**src/rtl/seven_seg_scan_n_if.sv**
```systemverilog
// Display-value and pin bundle for the multiplexed seven-segment scanner.
// The master side produces display data; the slave side is the scanner driving the pins.
interface seven_seg_scan_n_if #(
    parameter int NUM_DIGITS  = 8,
    parameter int BRIGHT_BITS = 4
);
    logic [4*NUM_DIGITS-1:0] value;
    logic [NUM_DIGITS-1:0]   dots;
    logic [NUM_DIGITS-1:0]   digit_en;
    logic                    blank_lz;
    logic [BRIGHT_BITS-1:0]  brightness;
    logic                    load;
    logic [7:0]              segment;
    logic [NUM_DIGITS-1:0]   digit;
    logic                    frame_done;

    modport master (
        output value, dots, digit_en, blank_lz, brightness, load,
        input  segment, digit, frame_done
    );

    modport slave (
        input  value, dots, digit_en, blank_lz, brightness, load,
        output segment, digit, frame_done
    );
endinterface

```
**src/rtl/seven_seg_scan_n.sv**
```systemverilog
// N-digit multiplexed seven-segment driver with frame-synchronous shadow loading,
// per-digit enable, leading-zero blanking, PWM brightness and selectable pin polarity.
module seven_seg_scan_n #(
    parameter int NUM_DIGITS  = 8,
    parameter int CLK_DIV     = 50000,
    parameter int BRIGHT_BITS = 4,
    parameter int ACTIVE_LOW  = 1
) (
    input logic clock,
    input logic reset,
    seven_seg_scan_n_if.slave bus
);
    localparam int   IDX_W = $clog2(NUM_DIGITS);
    localparam int   PRE_W = $clog2(CLK_DIV);
    localparam logic POL   = (ACTIVE_LOW != 0);

    logic [PRE_W-1:0]        prescaler;
    logic [IDX_W-1:0]        idx;
    logic [BRIGHT_BITS-1:0]  pwm_cnt;

    logic [4*NUM_DIGITS-1:0] pend_value, act_value;
    logic [NUM_DIGITS-1:0]   pend_dots, act_dots;
    logic [NUM_DIGITS-1:0]   pend_en, act_en;
    logic                    pend_blz, act_blz;

    logic                    tick, wrap;
    logic                    run;
    logic [NUM_DIGITS-1:0]   zero_run;
    logic [3:0]              nibble;
    logic                    lit;
    logic [7:0]              next_seg;
    logic [NUM_DIGITS-1:0]   next_dig;

    function automatic logic [6:0] decode(input logic [3:0] n);
        case (n)
            4'h0: decode = 7'h3F;
            4'h1: decode = 7'h06;
            4'h2: decode = 7'h5B;
            4'h3: decode = 7'h4F;
            4'h4: decode = 7'h66;
            4'h5: decode = 7'h6D;
            4'h6: decode = 7'h7D;
            4'h7: decode = 7'h07;
            4'h8: decode = 7'h7F;
            4'h9: decode = 7'h6F;
            4'hA: decode = 7'h77;
            4'hB: decode = 7'h7C;
            4'hC: decode = 7'h39;
            4'hD: decode = 7'h5E;
            4'hE: decode = 7'h79;
            default: decode = 7'h71;
        endcase
    endfunction

    assign tick = (prescaler == PRE_W'(CLK_DIV - 1));
    assign wrap = tick && (idx == IDX_W'(NUM_DIGITS - 1));

    // zero_run[i]: digits i..MSB all show a bare zero, so digit i may be blanked
    always_comb begin
        run      = 1'b1;
        zero_run = '0;
        for (int unsigned k = 0; k < NUM_DIGITS; k++) begin
            run = run && (act_value[4*(NUM_DIGITS-1-k) +: 4] == 4'd0)
                      && !act_dots[NUM_DIGITS-1-k];
            zero_run[NUM_DIGITS-1-k] = run;
        end
    end

    always_comb begin
        nibble   = act_value[{idx, 2'b00} +: 4];
        lit      = act_en[idx] && (pwm_cnt <= bus.brightness)
                   && !(act_blz && (idx != '0) && zero_run[idx]);
        next_seg = '0;
        next_dig = '0;
        if (lit) begin
            next_seg      = {act_dots[idx], decode(nibble)};
            next_dig[idx] = 1'b1;
        end
    end

    always_ff @(posedge clock) begin
        if (reset) begin
            prescaler      <= '0;
            idx            <= '0;
            pwm_cnt        <= '0;
            pend_value     <= '0;
            pend_dots      <= '0;
            pend_en        <= '0;
            pend_blz       <= 1'b0;
            act_value      <= '0;
            act_dots       <= '0;
            act_en         <= '0;
            act_blz        <= 1'b0;
            bus.segment    <= {8{POL}};
            bus.digit      <= {NUM_DIGITS{POL}};
            bus.frame_done <= 1'b0;
        end else begin
            prescaler <= tick ? '0 : prescaler + 1'b1;
            if (tick)
                idx <= (idx == IDX_W'(NUM_DIGITS - 1)) ? '0 : idx + 1'b1;
            pwm_cnt <= pwm_cnt + 1'b1;
            if (load_fire()) begin
                pend_value <= bus.value;
                pend_dots  <= bus.dots;
                pend_en    <= bus.digit_en;
                pend_blz   <= bus.blank_lz;
            end
            // active takes the pre-edge pending set, so a load on the wrap edge waits a frame
            if (wrap) begin
                act_value <= pend_value;
                act_dots  <= pend_dots;
                act_en    <= pend_en;
                act_blz   <= pend_blz;
            end
            bus.frame_done <= wrap;
            bus.segment    <= next_seg ^ {8{POL}};
            bus.digit      <= next_dig ^ {NUM_DIGITS{POL}};
        end
    end

    function automatic logic load_fire();
        return bus.load;
    endfunction
endmodule

```
**src/flat_wrapper.sv**
```systemverilog
// flat-port wrapper written by rule: the top's interface ports become plain ports
module seven_seg_scan_n_flat 
#(
    parameter int NUM_DIGITS  = 8,
    parameter int CLK_DIV     = 50000,
    parameter int BRIGHT_BITS = 4,
    parameter int ACTIVE_LOW  = 1
)
  (clock, reset, bus_value, bus_dots, bus_digit_en, bus_blank_lz, bus_brightness, bus_load, bus_segment, bus_digit, bus_frame_done);
  seven_seg_scan_n_if #(.NUM_DIGITS(NUM_DIGITS), .BRIGHT_BITS(BRIGHT_BITS)) bus_i ();
  input logic clock;
  input logic reset;
  input wire logic [$bits(bus_i.value)-1:0] bus_value;
  input wire logic [$bits(bus_i.dots)-1:0] bus_dots;
  input wire logic [$bits(bus_i.digit_en)-1:0] bus_digit_en;
  input wire logic [$bits(bus_i.blank_lz)-1:0] bus_blank_lz;
  input wire logic [$bits(bus_i.brightness)-1:0] bus_brightness;
  input wire logic [$bits(bus_i.load)-1:0] bus_load;
  output wire logic [$bits(bus_i.segment)-1:0] bus_segment;
  output wire logic [$bits(bus_i.digit)-1:0] bus_digit;
  output wire logic [$bits(bus_i.frame_done)-1:0] bus_frame_done;
  assign bus_i.value = bus_value;
  assign bus_i.dots = bus_dots;
  assign bus_i.digit_en = bus_digit_en;
  assign bus_i.blank_lz = bus_blank_lz;
  assign bus_i.brightness = bus_brightness;
  assign bus_i.load = bus_load;
  assign bus_segment = bus_i.segment;
  assign bus_digit = bus_i.digit;
  assign bus_frame_done = bus_i.frame_done;
  seven_seg_scan_n #(.NUM_DIGITS(NUM_DIGITS), .CLK_DIV(CLK_DIV), .BRIGHT_BITS(BRIGHT_BITS), .ACTIVE_LOW(ACTIVE_LOW)) u_core (.clock(clock), .reset(reset), .bus(bus_i));
endmodule
```
**config.mk**
```make
export PLATFORM = asap7
export DESIGN_NAME = seven_seg_scan_n_flat
export DESIGN_NICKNAME = d
export VERILOG_FILES = /design/src/rtl/seven_seg_scan_n_if.sv /design/src/rtl/seven_seg_scan_n.sv /design/src/flat_wrapper.sv
export SDC_FILE = /design/constraint.sdc
export NUM_CORES = 1
export LEC_CHECK = 0
export ABC_AREA = 1
export BUFFER_PORTS_ARGS = -buffer_cell BUFx4_ASAP7_75t_R
export CAP_MARGIN = 20
export CELL_PAD_IN_SITES_DETAIL_PLACEMENT = 1
export CELL_PAD_IN_SITES_GLOBAL_PLACEMENT = 1
export CORE_AREA = 1 1 17.3 17.5
export CORNER = BC
export DETAILED_ROUTE_END_ITERATION = 16
export DIE_AREA = 0 0 18.3 18.5
export PLACE_DENSITY_LB_ADDON = 0.1
export SYNTH_ARGS = -nofsm -noshare
export SYNTH_HDL_FRONTEND = slang
export SYNTH_SLANG_ARGS = --single-unit
```
**constraint.sdc**
```tcl
# times in ps, capacitances in fF
create_clock -name clock -period 580 [get_ports clock]
set_input_delay 87 -clock clock [delete_from_list [all_inputs] [get_ports clock]]
set_output_delay 87 -clock clock [all_outputs]
set_load 1 [all_outputs]
```
==> results of run 1 <==
-- placed cells by master, fill, tap and decap left out, drive strengths merged --
cell | netlist | routed
OR2 | 1 | 1
OAI21 | 24 | 24
AO22 | 2 | 2
AOI22 | 6 | 6
DFFHQN | 138 | 138
AND4 | 4 | 4
NAND3 | 15 | 15
AOI21 | 23 | 23
BUF | 49 | 103
INV | 102 | 108
AO21 | 11 | 11
NAND2 | 90 | 90
AND3 | 16 | 16
OA21 | 102 | 102
XOR2 | 3 | 3
OA211 | 49 | 49
OAI22 | 5 | 5
AND2 | 12 | 12
OR3 | 6 | 6
OA22 | 1 | 1
NOR3 | 54 | 54
NOR2 | 64 | 64
AND5 | 2 | 2
AOI221 | 2 | 2
-- registers in the layout (all words and copies together) (netlist names) --
register / cells
u_core.bus.frame_done: 1
u_core.bus.digit: 8
u_core.act_value: 32
u_core.pend_value: 32
u_core.bus.segment: 8
u_core.pend_en: 8
u_core.pwm_cnt: 4
u_core.act_en: 8
u_core.pend_dots: 8
u_core.act_dots: 8
u_core.prescaler: 16
u_core.pend_blz: 1
u_core.act_blz: 1
u_core.idx: 3
-- synth_stat cells, types with 2 or more instances --
| master | n | area (sq um) |
|---|---|---|
| AND2x2 | 12 | 1.05 |
| AOI221x1 | 2 | 0.408 |
| NAND3x1 | 15 | 2.41 |
| OA211x2 | 49 | 5.72 |
| OAI22x1 | 5 | 0.729 |
| INVx3 | 2 | 0.146 |
| BUFx3 | 6 | 0.525 |
| NOR2x1 | 57 | 4.99 |
| BUFx2 | 31 | 2.26 |
| AOI21x1 | 23 | 2.68 |
| DFFHQNx1 | 138 | 40.2 |
| AOI22x1 | 6 | 0.875 |
| INVx1 | 94 | 4.11 |
| BUFx6f | 2 | 0.292 |
| AND5x1 | 2 | 0.233 |
| OA21x2 | 102 | 10.4 |
| AO22x1 | 2 | 0.262 |
| INVx2 | 5 | 0.292 |
| NAND2x2 | 3 | 0.437 |
| BUFx12f | 3 | 0.787 |
| OAI21x1 | 24 | 2.80 |
| NOR3x1 | 54 | 8.66 |
| AND3x1 | 16 | 1.40 |
| BUFx4f | 5 | 0.583 |
| AND4x1 | 4 | 0.408 |
| OR3x1 | 6 | 0.525 |
| XOR2x2 | 3 | 0.481 |
| NAND2x1 | 87 | 7.61 |
| NOR2x2 | 7 | 1.02 |
| AO21x1 | 11 | 0.962 |
-- critical path: stages, from the launching register on --
cell	delay [ps]
DFFHQNx1	115
NOR2x2	51
NAND2x2	73
BUFx6f	43
OA21x2	27
OA21x2	16
-- layout make-up --
class	instances	area [sq um]	area share [%]
inverter	102	4.72	4.05
tap	120	3.50	3.00
sequential	138	40.2	34.5
clock inverter	6	0.554	0.476
timing repair buffer	78	8.05	6.91
clock buffer	25	5.09	4.37
multi-input combinational	492	54.4	46.7
-- cell families after synthesis --
logic type / share of synthesized area (%)
AO/OA/AOI/OAI: 24.1
XOR/XNOR: 0.463
buffers and inverters: 9.01
flip-flops: 38.7
AND/OR/NAND/NOR: 27.7
-- metal layers --
| layer | part of all wire, % | up-vias | wire length (um) |
|---|---|---|---|
| M1 | - | 2695 | - |
| M2 | 45 | 3563 | 893 |
| M3 | 48 | 152 | 953 |
| M4 | 3.6 | 45 | 70 |
| M5 | 2.6 | 0 | 52 |
| M6 | 0 | 0 | 0 |
| M7 | 0 | - | 0 |
-- per-stage QoR --
stage | hold slack, ps | power, mW
detailed placement | 43.3 | 0.437
global placement | 42.2 | 0.437
global route | 41.0 | 0.848
finish | 43.7 | 0.830
CTS | 42.7 | 0.835
floorplan | 39.9 | 0.421
-- worst paths after layout --
kind	end	depth (start not counted)
max	u_core.act_value[4]$_SDFFE_PP0P_	5
min	u_core.prescaler[11]$_SDFF_PP0_	1
max reg2reg	u_core.act_value[4]$_SDFFE_PP0P_	5
min reg2reg	u_core.prescaler[11]$_SDFF_PP0_	1
-- power groups by stage --
stage          Sequential [mW]  Combinational (mW)  Clock, mW
5_1_grt                  0.380              0.0485      0.419
3_5_place_dp             0.391              0.0463          0
4_1_cts                  0.381              0.0465      0.408
6_report                 0.380              0.0463      0.403
2_1_floorplan            0.390              0.0310          0
3_3_place_gp             0.391              0.0455          0
==> reports/qor.yml, run 1 <==
status:
  status: "complete, no violations"
finish:
  fin_util_pct: 44.2
  fin_nets: 885
  synthToLayoutAreaGrowth_pct: 12.1
  final_cell_count_no_fill: 961
  diodes: 0
  final_area_sq_um: 117
  fillers: 1595
  drive_gt1_share_pct: 35.4
detailed_routing:
  routedWlPerCell_um: 2.05
  drt_wl_total_um: 1970
  drtAntennaViolNets: 0
  dr.first_iter.drc_count: 123
  vias: 6455
  dr.pass1.iters: 3
  drc: 0
  viasPerCell: 6.72
placed_design:
  dp.cells: 930
  routabilityCongestion: 0.546
  dpl.hpwl_um: 1440
  place_area_sq_um: 111
  buffer_ports.inserted: 72
  place_ws_ps: 221
clock_network:
  cts.sink_count: 138
  cts_htree_levels: 4
  cts_hold_buf: 0
  cts_buffer_depth: 2
  insertion_delay_ps: 63
  cts_setup_buffers: 0
  postCtsResizedCells: 0
  cts_root_buffer: "BUFx4"
  cts_buffers: 17
  clk_pin_slew_ps: 12
  cts_tree: "built"
yosys:
  yosys_warnings: 1
  synth_nets: 837
  ys.flop_type: "DFFHQNx1"
  synthDistinctLibCells: 35
  ys_seq_area_share_pct: 38.7
  async_flop_share_pct: 0
  avgSynthCellArea_sq_um: 0.133
  syn-cell-area_sq_um: 104
  syn_inst: 781
  ys_ff_latch: 138
timing:
  timing.final.ws_setup_ps: 208
  setup_viol: 0
  slew_violations: 0
  fin_worst_skew_ps: 4.06
  hold_viol_final: 0
  layout_min_cycle_time_ps: 372
  grt_setup_unrepaired: "false"
  slew_headroom_pct: 38.9
  worstMarginPinSlew_ps: 196
  setup_tns_ps: 0
  timing.final.crit_share_pct: 64.2
  timing.fmax_ghz: 2.69
floorplanning:
  die_y_um: 18.5
  dieArea_sq_um: 339
  initial_utilization_pct: 39.5
  die_w_um: 18.3
  io_pins: 73
  rows: 60
  fp.coreArea_sq_um: 263
pwr:
  p_seq_share_pct: 45.8
  power.internal_uw: 648
  p_sw_uw: 182
  leakage_nw: 74.4
  switching_share_pct: 21.9
  power.density_nw_per_um2: 7120
  clockPowerShare_pct: 48.6
  irDropWorstVdd_mv: 2.75
  pwr-share-comb_pct: 5.6
worst_setup_path:
  end_kind: "flop"
  cp.arrival_ps: 425
  criticalPathCategory: "reg2reg"
  start_kind: "flop"
  startpoint: "u_core.idx[0]$_SDFFE_PP0P_"
  crit_required_ps: 633
  r2r_start: "u_core.idx[0]$_SDFFE_PP0P_"
  reg2reg_slack_ps: 208
  crit_path_max_fanout: 46
global_routing:
  grt_overflow_total: 0
  grt_pass1_vias: 6644
  top_usage_layer: "M2"
  grtUsagem4_pct: 1.79
  grtUsageTotal_pct: 7.24
  m2_usage_pct: 17.0
  grt_util_m3_pct: 14.3
  grt_max_degree: 55
  grt_first_pass_wirelength_um: 3220
job:
  drv_cap: 0
worst_hold_path:
  hold_class: "reg2reg"
  hp-start: "u_core.prescaler[11]$_SDFF_PP0_"
No activity file was read; power rests on OpenSTA's default activity.
==> run 2: changes to the inputs <==
Clock period 580 ps to 370 ps, I/O delays scaled along.
==> run 2 against run 1 <==
Effect of this change:
- sequential power increased by 57%
- global-route usage increased by 0.15 points
- die area unchanged
- clock-buffer cell count unchanged
- worst hold slack got worse by 30 ps
- cell count increased by 0.62%
- clock power increased by 72%
- combinational power increased by 56%
- fmax increased by 32%
- critical path depth increased by 3
- worst setup slack got worse by 120 ps
- largest cell class unchanged
==> reports/qor.yml, run 2 (synthesis results as in run 1) <==
status:
  status: "complete, no violations"
pwr:
  total_power_mw: 1.36
  clockPowerShare_pct: 51.0
  irDropWorstVdd_mv: 4.42
  switching_share_pct: 22.0
  power.internal_mw: 1.06
  p_sw_uw: 299
  power.density_nw_per_um2: 11500
  p_seq_share_pct: 43.7
  leakage_nw: 76.0
  pwr-share-comb_pct: 5.3
finish:
  final_area_sq_um: 118
  layout_commonest_cell: "DFFHQNx1"
  synthToLayoutAreaGrowth_pct: 13.5
  drive_gt1_share_pct: 35.9
  diodes: 0
  fin_util_pct: 44.8
  final_cell_count_no_fill: 967
  fin_nets: 890
  final_cell_mix: "DFFHQNx1 (138), OA21x2 (102), INVx1 (92), NAND2x1 (86), BUFx4 (73)"
  largest_registers: "u_core.act_value x32, u_core.pend_value x32, u_core.prescaler x16"
  fillers: 1590
global_routing:
  grt_first_pass_wirelength_um: 3270
  grt_overflow_total: 0
  grtUsageTotal_pct: 7.39
  grt_max_degree: 65
  grt_pass1_vias: 6667
worst_setup_path:
  r2r_start: "u_core.idx[0]$_SDFFE_PP0P_"
  crit_required_ps: 419
  criticalPathCategory: "reg2reg"
  start_kind: "flop"
  worstRegToRegCells: 8
  end_kind: "flop"
  r2r-end: "u_core.bus.segment[0]$_SDFF_PP1_"
  crit_path_max_fanout: 12
  reg2reg_slack_ps: 88
  cp.arrival_ps: 331
floorplanning:
  die_w_um: 18.3
  initial_utilization_pct: 39.5
  dieArea_sq_um: 339
  die_y_um: 18.5
  rows: 60
  io_pins: 73
  fp.coreArea_sq_um: 263
detailed_routing:
  drt_wl_total_um: 2000
  viasPerCell: 6.73
  routedWlPerCell_um: 2.06
  dr.first_iter.drc_count: 146
  drc: 0
  drtAntennaViolNets: 0
  vias: 6510
  dr.pass1.iters: 4
clock_network:
  cts_htree_levels: 4
  cts_buffers: 17
  insertion_delay_ps: 63
  postCtsResizedCells: 0
  cts_setup_buffers: 0
  cts_tree: "built"
  cts_root_buffer: "BUFx4"
  cts_hold_buf: 0
  cts.sink_count: 138
  clk_pin_slew_ps: 12
  cts_buffer_depth: 2
timing:
  slew_violations: 0
  grt_setup_unrepaired: "false"
  hold_viol_final: 0
  setup_viol: 0
  setup_tns_ps: 0
  worstMarginPinSlew_ps: 136
  slew_headroom_pct: 57.6
  timing.final.ws_setup_ps: 87.5
  fin_worst_skew_ps: 4.75
  timing.final.crit_share_pct: 76.3
  timing.fmax_ghz: 3.54
  hold_ws_ps: 13.9
  layout_min_cycle_time_ps: 282
placed_design:
  dpl.hpwl_um: 1490
  place_ws_ps: 91.7
  routabilityCongestion: 0.546
  place_area_sq_um: 111
  dp.cells: 935
  buffer_ports.inserted: 72
worst_hold_path:
  hold_class: "in2reg"
  worstHoldPathCells: 2
  hp-start: "reset"
  min_to: "u_core.idx[1]$_SDFFE_PP0P_"
job:
  drv_cap: 0
run 2: cell types whose count changed in the layout (fill, tap and decap cells not counted):
cell          before  now
BUFx2              2    1
INVx3              5    4
BUFx3              3    6
INVx6              2    3
BUFx4f             2    1
BUFx12             2    3
CKINVDCx5p33       0    1
BUFx24             2    3
BUFx6f             3    5
run 2: routing by layer:
metal	routed length, um	up-vias	GRT usage (%)
M2	865	3575	16.7
M6	0	0	0
M4	76	54	1.97
M3	1000	175	15.3
M7	0	-	0
M1	-	2706	-
M5	51	0	1.95
run 2: layout make-up:
class,instances,area (sq um),share of cell area [%]
clock buffers,25,5.57,4.72
clock inverters,7,0.919,0.779
inverters,102,4.72,4.01
multi-input cells,492,54.4,46.1
flip-flops and latches,138,40.2,34.1
well taps,120,3.50,2.97
repair buffers,83,8.60,7.30
run 2: worst max path at each step:
stage	cells past startpoint	startpoint	slack [ps]	to
after floorplan	8	u_core.prescaler[0]$_SDFF_PP0_	160	u_core.act_dots[0]$_SDFFE_PP0P_
after global placement	8	u_core.idx[0]$_SDFFE_PP0P_	99	u_core.bus.segment[3]$_SDFF_PP1_
after detailed placement	8	u_core.idx[0]$_SDFFE_PP0P_	92	u_core.bus.segment[0]$_SDFF_PP1_
after CTS	8	u_core.idx[0]$_SDFFE_PP0P_	87	u_core.bus.segment[0]$_SDFF_PP1_
after global routing	8	u_core.idx[0]$_SDFFE_PP0P_	76	u_core.bus.segment[3]$_SDFF_PP1_
final	8	u_core.idx[0]$_SDFFE_PP0P_	88	u_core.bus.segment[0]$_SDFF_PP1_
run 2: worst max-delay path, cell delays in order (launching register included):
cell	delay, ps
DFFHQNx1	94
NOR2x2	44
INVx2	22
OAI22x1	14
OAI21x1	12
AOI21x1	14
OAI21x1	18
NOR2x2	28
NAND3x1	18
run 2: power by group through the flow:
stage	registers (mW)	clock network [mW]	logic, mW
2_1_floorplan	0.611	0	0.0486
3_3_place_gp	0.613	0	0.0711
3_5_place_dp	0.613	0	0.0722
4_1_cts	0.596	0.702	0.0725
5_1_grt	0.596	0.720	0.0756
6_report	0.595	0.694	0.0720
==> run 3: changes to the inputs <==
Clock period 370 ps to 265 ps, I/O delays scaled along.
==> run 3 against run 2 <==
Effect of this change:
- fmax up 18%
- clock-buffer cell count fell by 4
- core utilization rose by 1.6 points
- global-route usage shrank 0.052 points
- register-to-register slack worse by 63 ps
- sequential power grew 39%
- critical path depth down 1
- combinational power increased by 64%
- largest cell class unchanged
- largest power group unchanged
- highest routed layer unchanged
==> reports/qor.yml, run 3 (synthesis results as in run 1) <==
timing:
  timing.final.crit_share_pct: 90.6
  slew_violations: 0
  slew_headroom_pct: 65.7
  hold_viol_final: 0
  hold_ws_ps: 9.17
  worstMarginPinSlew_ps: 110
  setup_viol: 0
  setup_tns_ps: 0
  layout_min_cycle_time_ps: 240
  grt_setup_unrepaired: "false"
  fin_worst_skew_ps: 4.71
  timing.fmax_ghz: 4.17
global_routing:
  grt_pass1_vias: 6686
  grt_max_degree: 53
  grt_first_pass_wirelength_um: 3260
  grt_overflow_total: 0
  grtUsageTotal_pct: 7.34
placed_design:
  routabilityCongestion: 0.552
  dpl.hpwl_um: 1490
  buffer_ports.inserted: 72
  dp.cells: 942
clock_network:
  cts_buffer_depth: 2
  postCtsResizedCells: 0
  insertion_delay_ps: 64
  cts_setup_buffers: 0
  cts_root_buffer: "BUFx4"
  cts_htree_levels: 4
  cts.sink_count: 138
  cts_tree: "built"
  cts_buffers: 17
  clk_pin_slew_ps: 14
pwr:
  irDropWorstVdd_mv: 7.47
  leakage_nw: 78.8
  power.density_nw_per_um2: 15100
detailed_routing:
  drc: 0
  viasPerCell: 6.62
  vias: 6782
  dr.pass1.iters: 2
  dr.first_iter.drc_count: 141
  drt_wl_total_um: 2010
  drtAntennaViolNets: 0
  routedWlPerCell_um: 1.96
worst_setup_path:
  r2r_start: "u_core.prescaler[0]$_SDFF_PP0_"
  crit_path_max_fanout: 39
  crit_slowest_cell: "DFFHQNx1"
  cp_slowest_stage_delay_ps: 48
  end_kind: "flop"
  cp_cell_sequence: "NOR2x2 -> NAND3x1 -> NOR2x1 -> NAND2x2 -> BUFx6f -> OA21x2 -> OA21x2"
  cp.arrival_ps: 294
  start_kind: "flop"
  path_common_cell: "OA21x2"
  startpoint: "u_core.prescaler[0]$_SDFF_PP0_"
  crit_required_ps: 319
  criticalPathCategory: "reg2reg"
floorplanning:
  io_pins: 73
  initial_utilization_pct: 39.5
  die_w_um: 18.3
  die_y_um: 18.5
  fp.coreArea_sq_um: 263
  rows: 60
  dieArea_sq_um: 339
finish:
  drive_gt1_share_pct: 39.9
  layout_commonest_cell: "DFFHQNx1"
  fin_nets: 947
  diodes: 0
  final_cell_mix: "DFFHQNx1 (138), OA21x2 (102), INVx1 (92), NAND2x1 (86), BUFx4 (73)"
  final_cell_count_no_fill: 1024
  synthToLayoutAreaGrowth_pct: 17.6
  fillers: 1622
  seq_area_sq_um: 40.2
  largest_registers: "u_core.act_value x32, u_core.pend_value x32, u_core.prescaler x16"
  multi_input_area_sq_um: 54.4
worst_hold_path:
  hp-start: "reset"
  hold_class: "in2reg"
status:
  status: "complete, no violations"
job:
  drv_cap: 0
## run 3: worst paths after layout
check | to | slack [ps] | cells past startpoint
min | u_core.pwm_cnt[3]$_SDFF_PP0_ | 9 | 3
max | u_core.act_value[21]$_SDFFE_PP0P_ | 25 | 7
max reg2reg | u_core.act_value[21]$_SDFFE_PP0P_ | 25 | 7
min reg2reg | u_core.prescaler[11]$_SDFF_PP0_ | 43 | 1
## run 3: worst max-delay path: cells and delay by family, from the launching register on
family	cells	cell delay (ps)
and+or+nand+nor	4	89
DFF	1	48
AOI/OAI and AO/OA	2	45
buffers and inverters	1	24
## run 3: routing by layer
| layer | wire length [um] | share of wire [%] | vias to the layer above | global-route usage [%] |
|---|---|---|---|---|
| M4 | 79 | 3.9 | 49 | 2.29 |
| M3 | 977 | 49 | 176 | 14.6 |
| M6 | 0 | 0 | 0 | 0 |
| M2 | 911 | 45 | 3737 | 17.2 |
| M1 | - | - | 2820 | - |
| M7 | 0 | 0 | - | 0 |
| M5 | 43 | 2.1 | 0 | 1.70 |
## run 3: area by class of cell
type	count	share of cell area, %
Timing Repair Buffer	140	10.7
Multi-Input combinational cell	492	44.5
Sequential cell	138	32.9
Tap cell	120	2.86
Inverter	102	3.86
Clock inverter	11	1.46
Clock buffer	21	3.76
## run 3: what timing repair did
item	CTS	global route
endpoints found under the setup margin	0	0
endpoints found under the hold margin	24	28
hold buffers	22	28
## run 3: report_power, final
part           internal, mW  total (mW)  switching, mW
sequential            0.808       0.830         0.0229
clock                 0.524       0.901          0.377
combinational        0.0720       0.118         0.0461
## run 3: metrics by stage
| step | cell area (sq um) | power (mW) | utilization, % | setup slack (ps) |
|---|---|---|---|---|
| after floorplan | 104 | 0.921 | - | 54.9 |
| after global placement | 112 | 0.956 | 42.6 | 36.6 |
| after detailed placement | 112 | 0.958 | 42.6 | 32.2 |
| after CTS | 120 | 1.85 | 45.6 | 34.1 |
| after global routing | 122 | 1.89 | 46.4 | 19.4 |
| final | 122 | 1.85 | 46.4 | 25.0 |
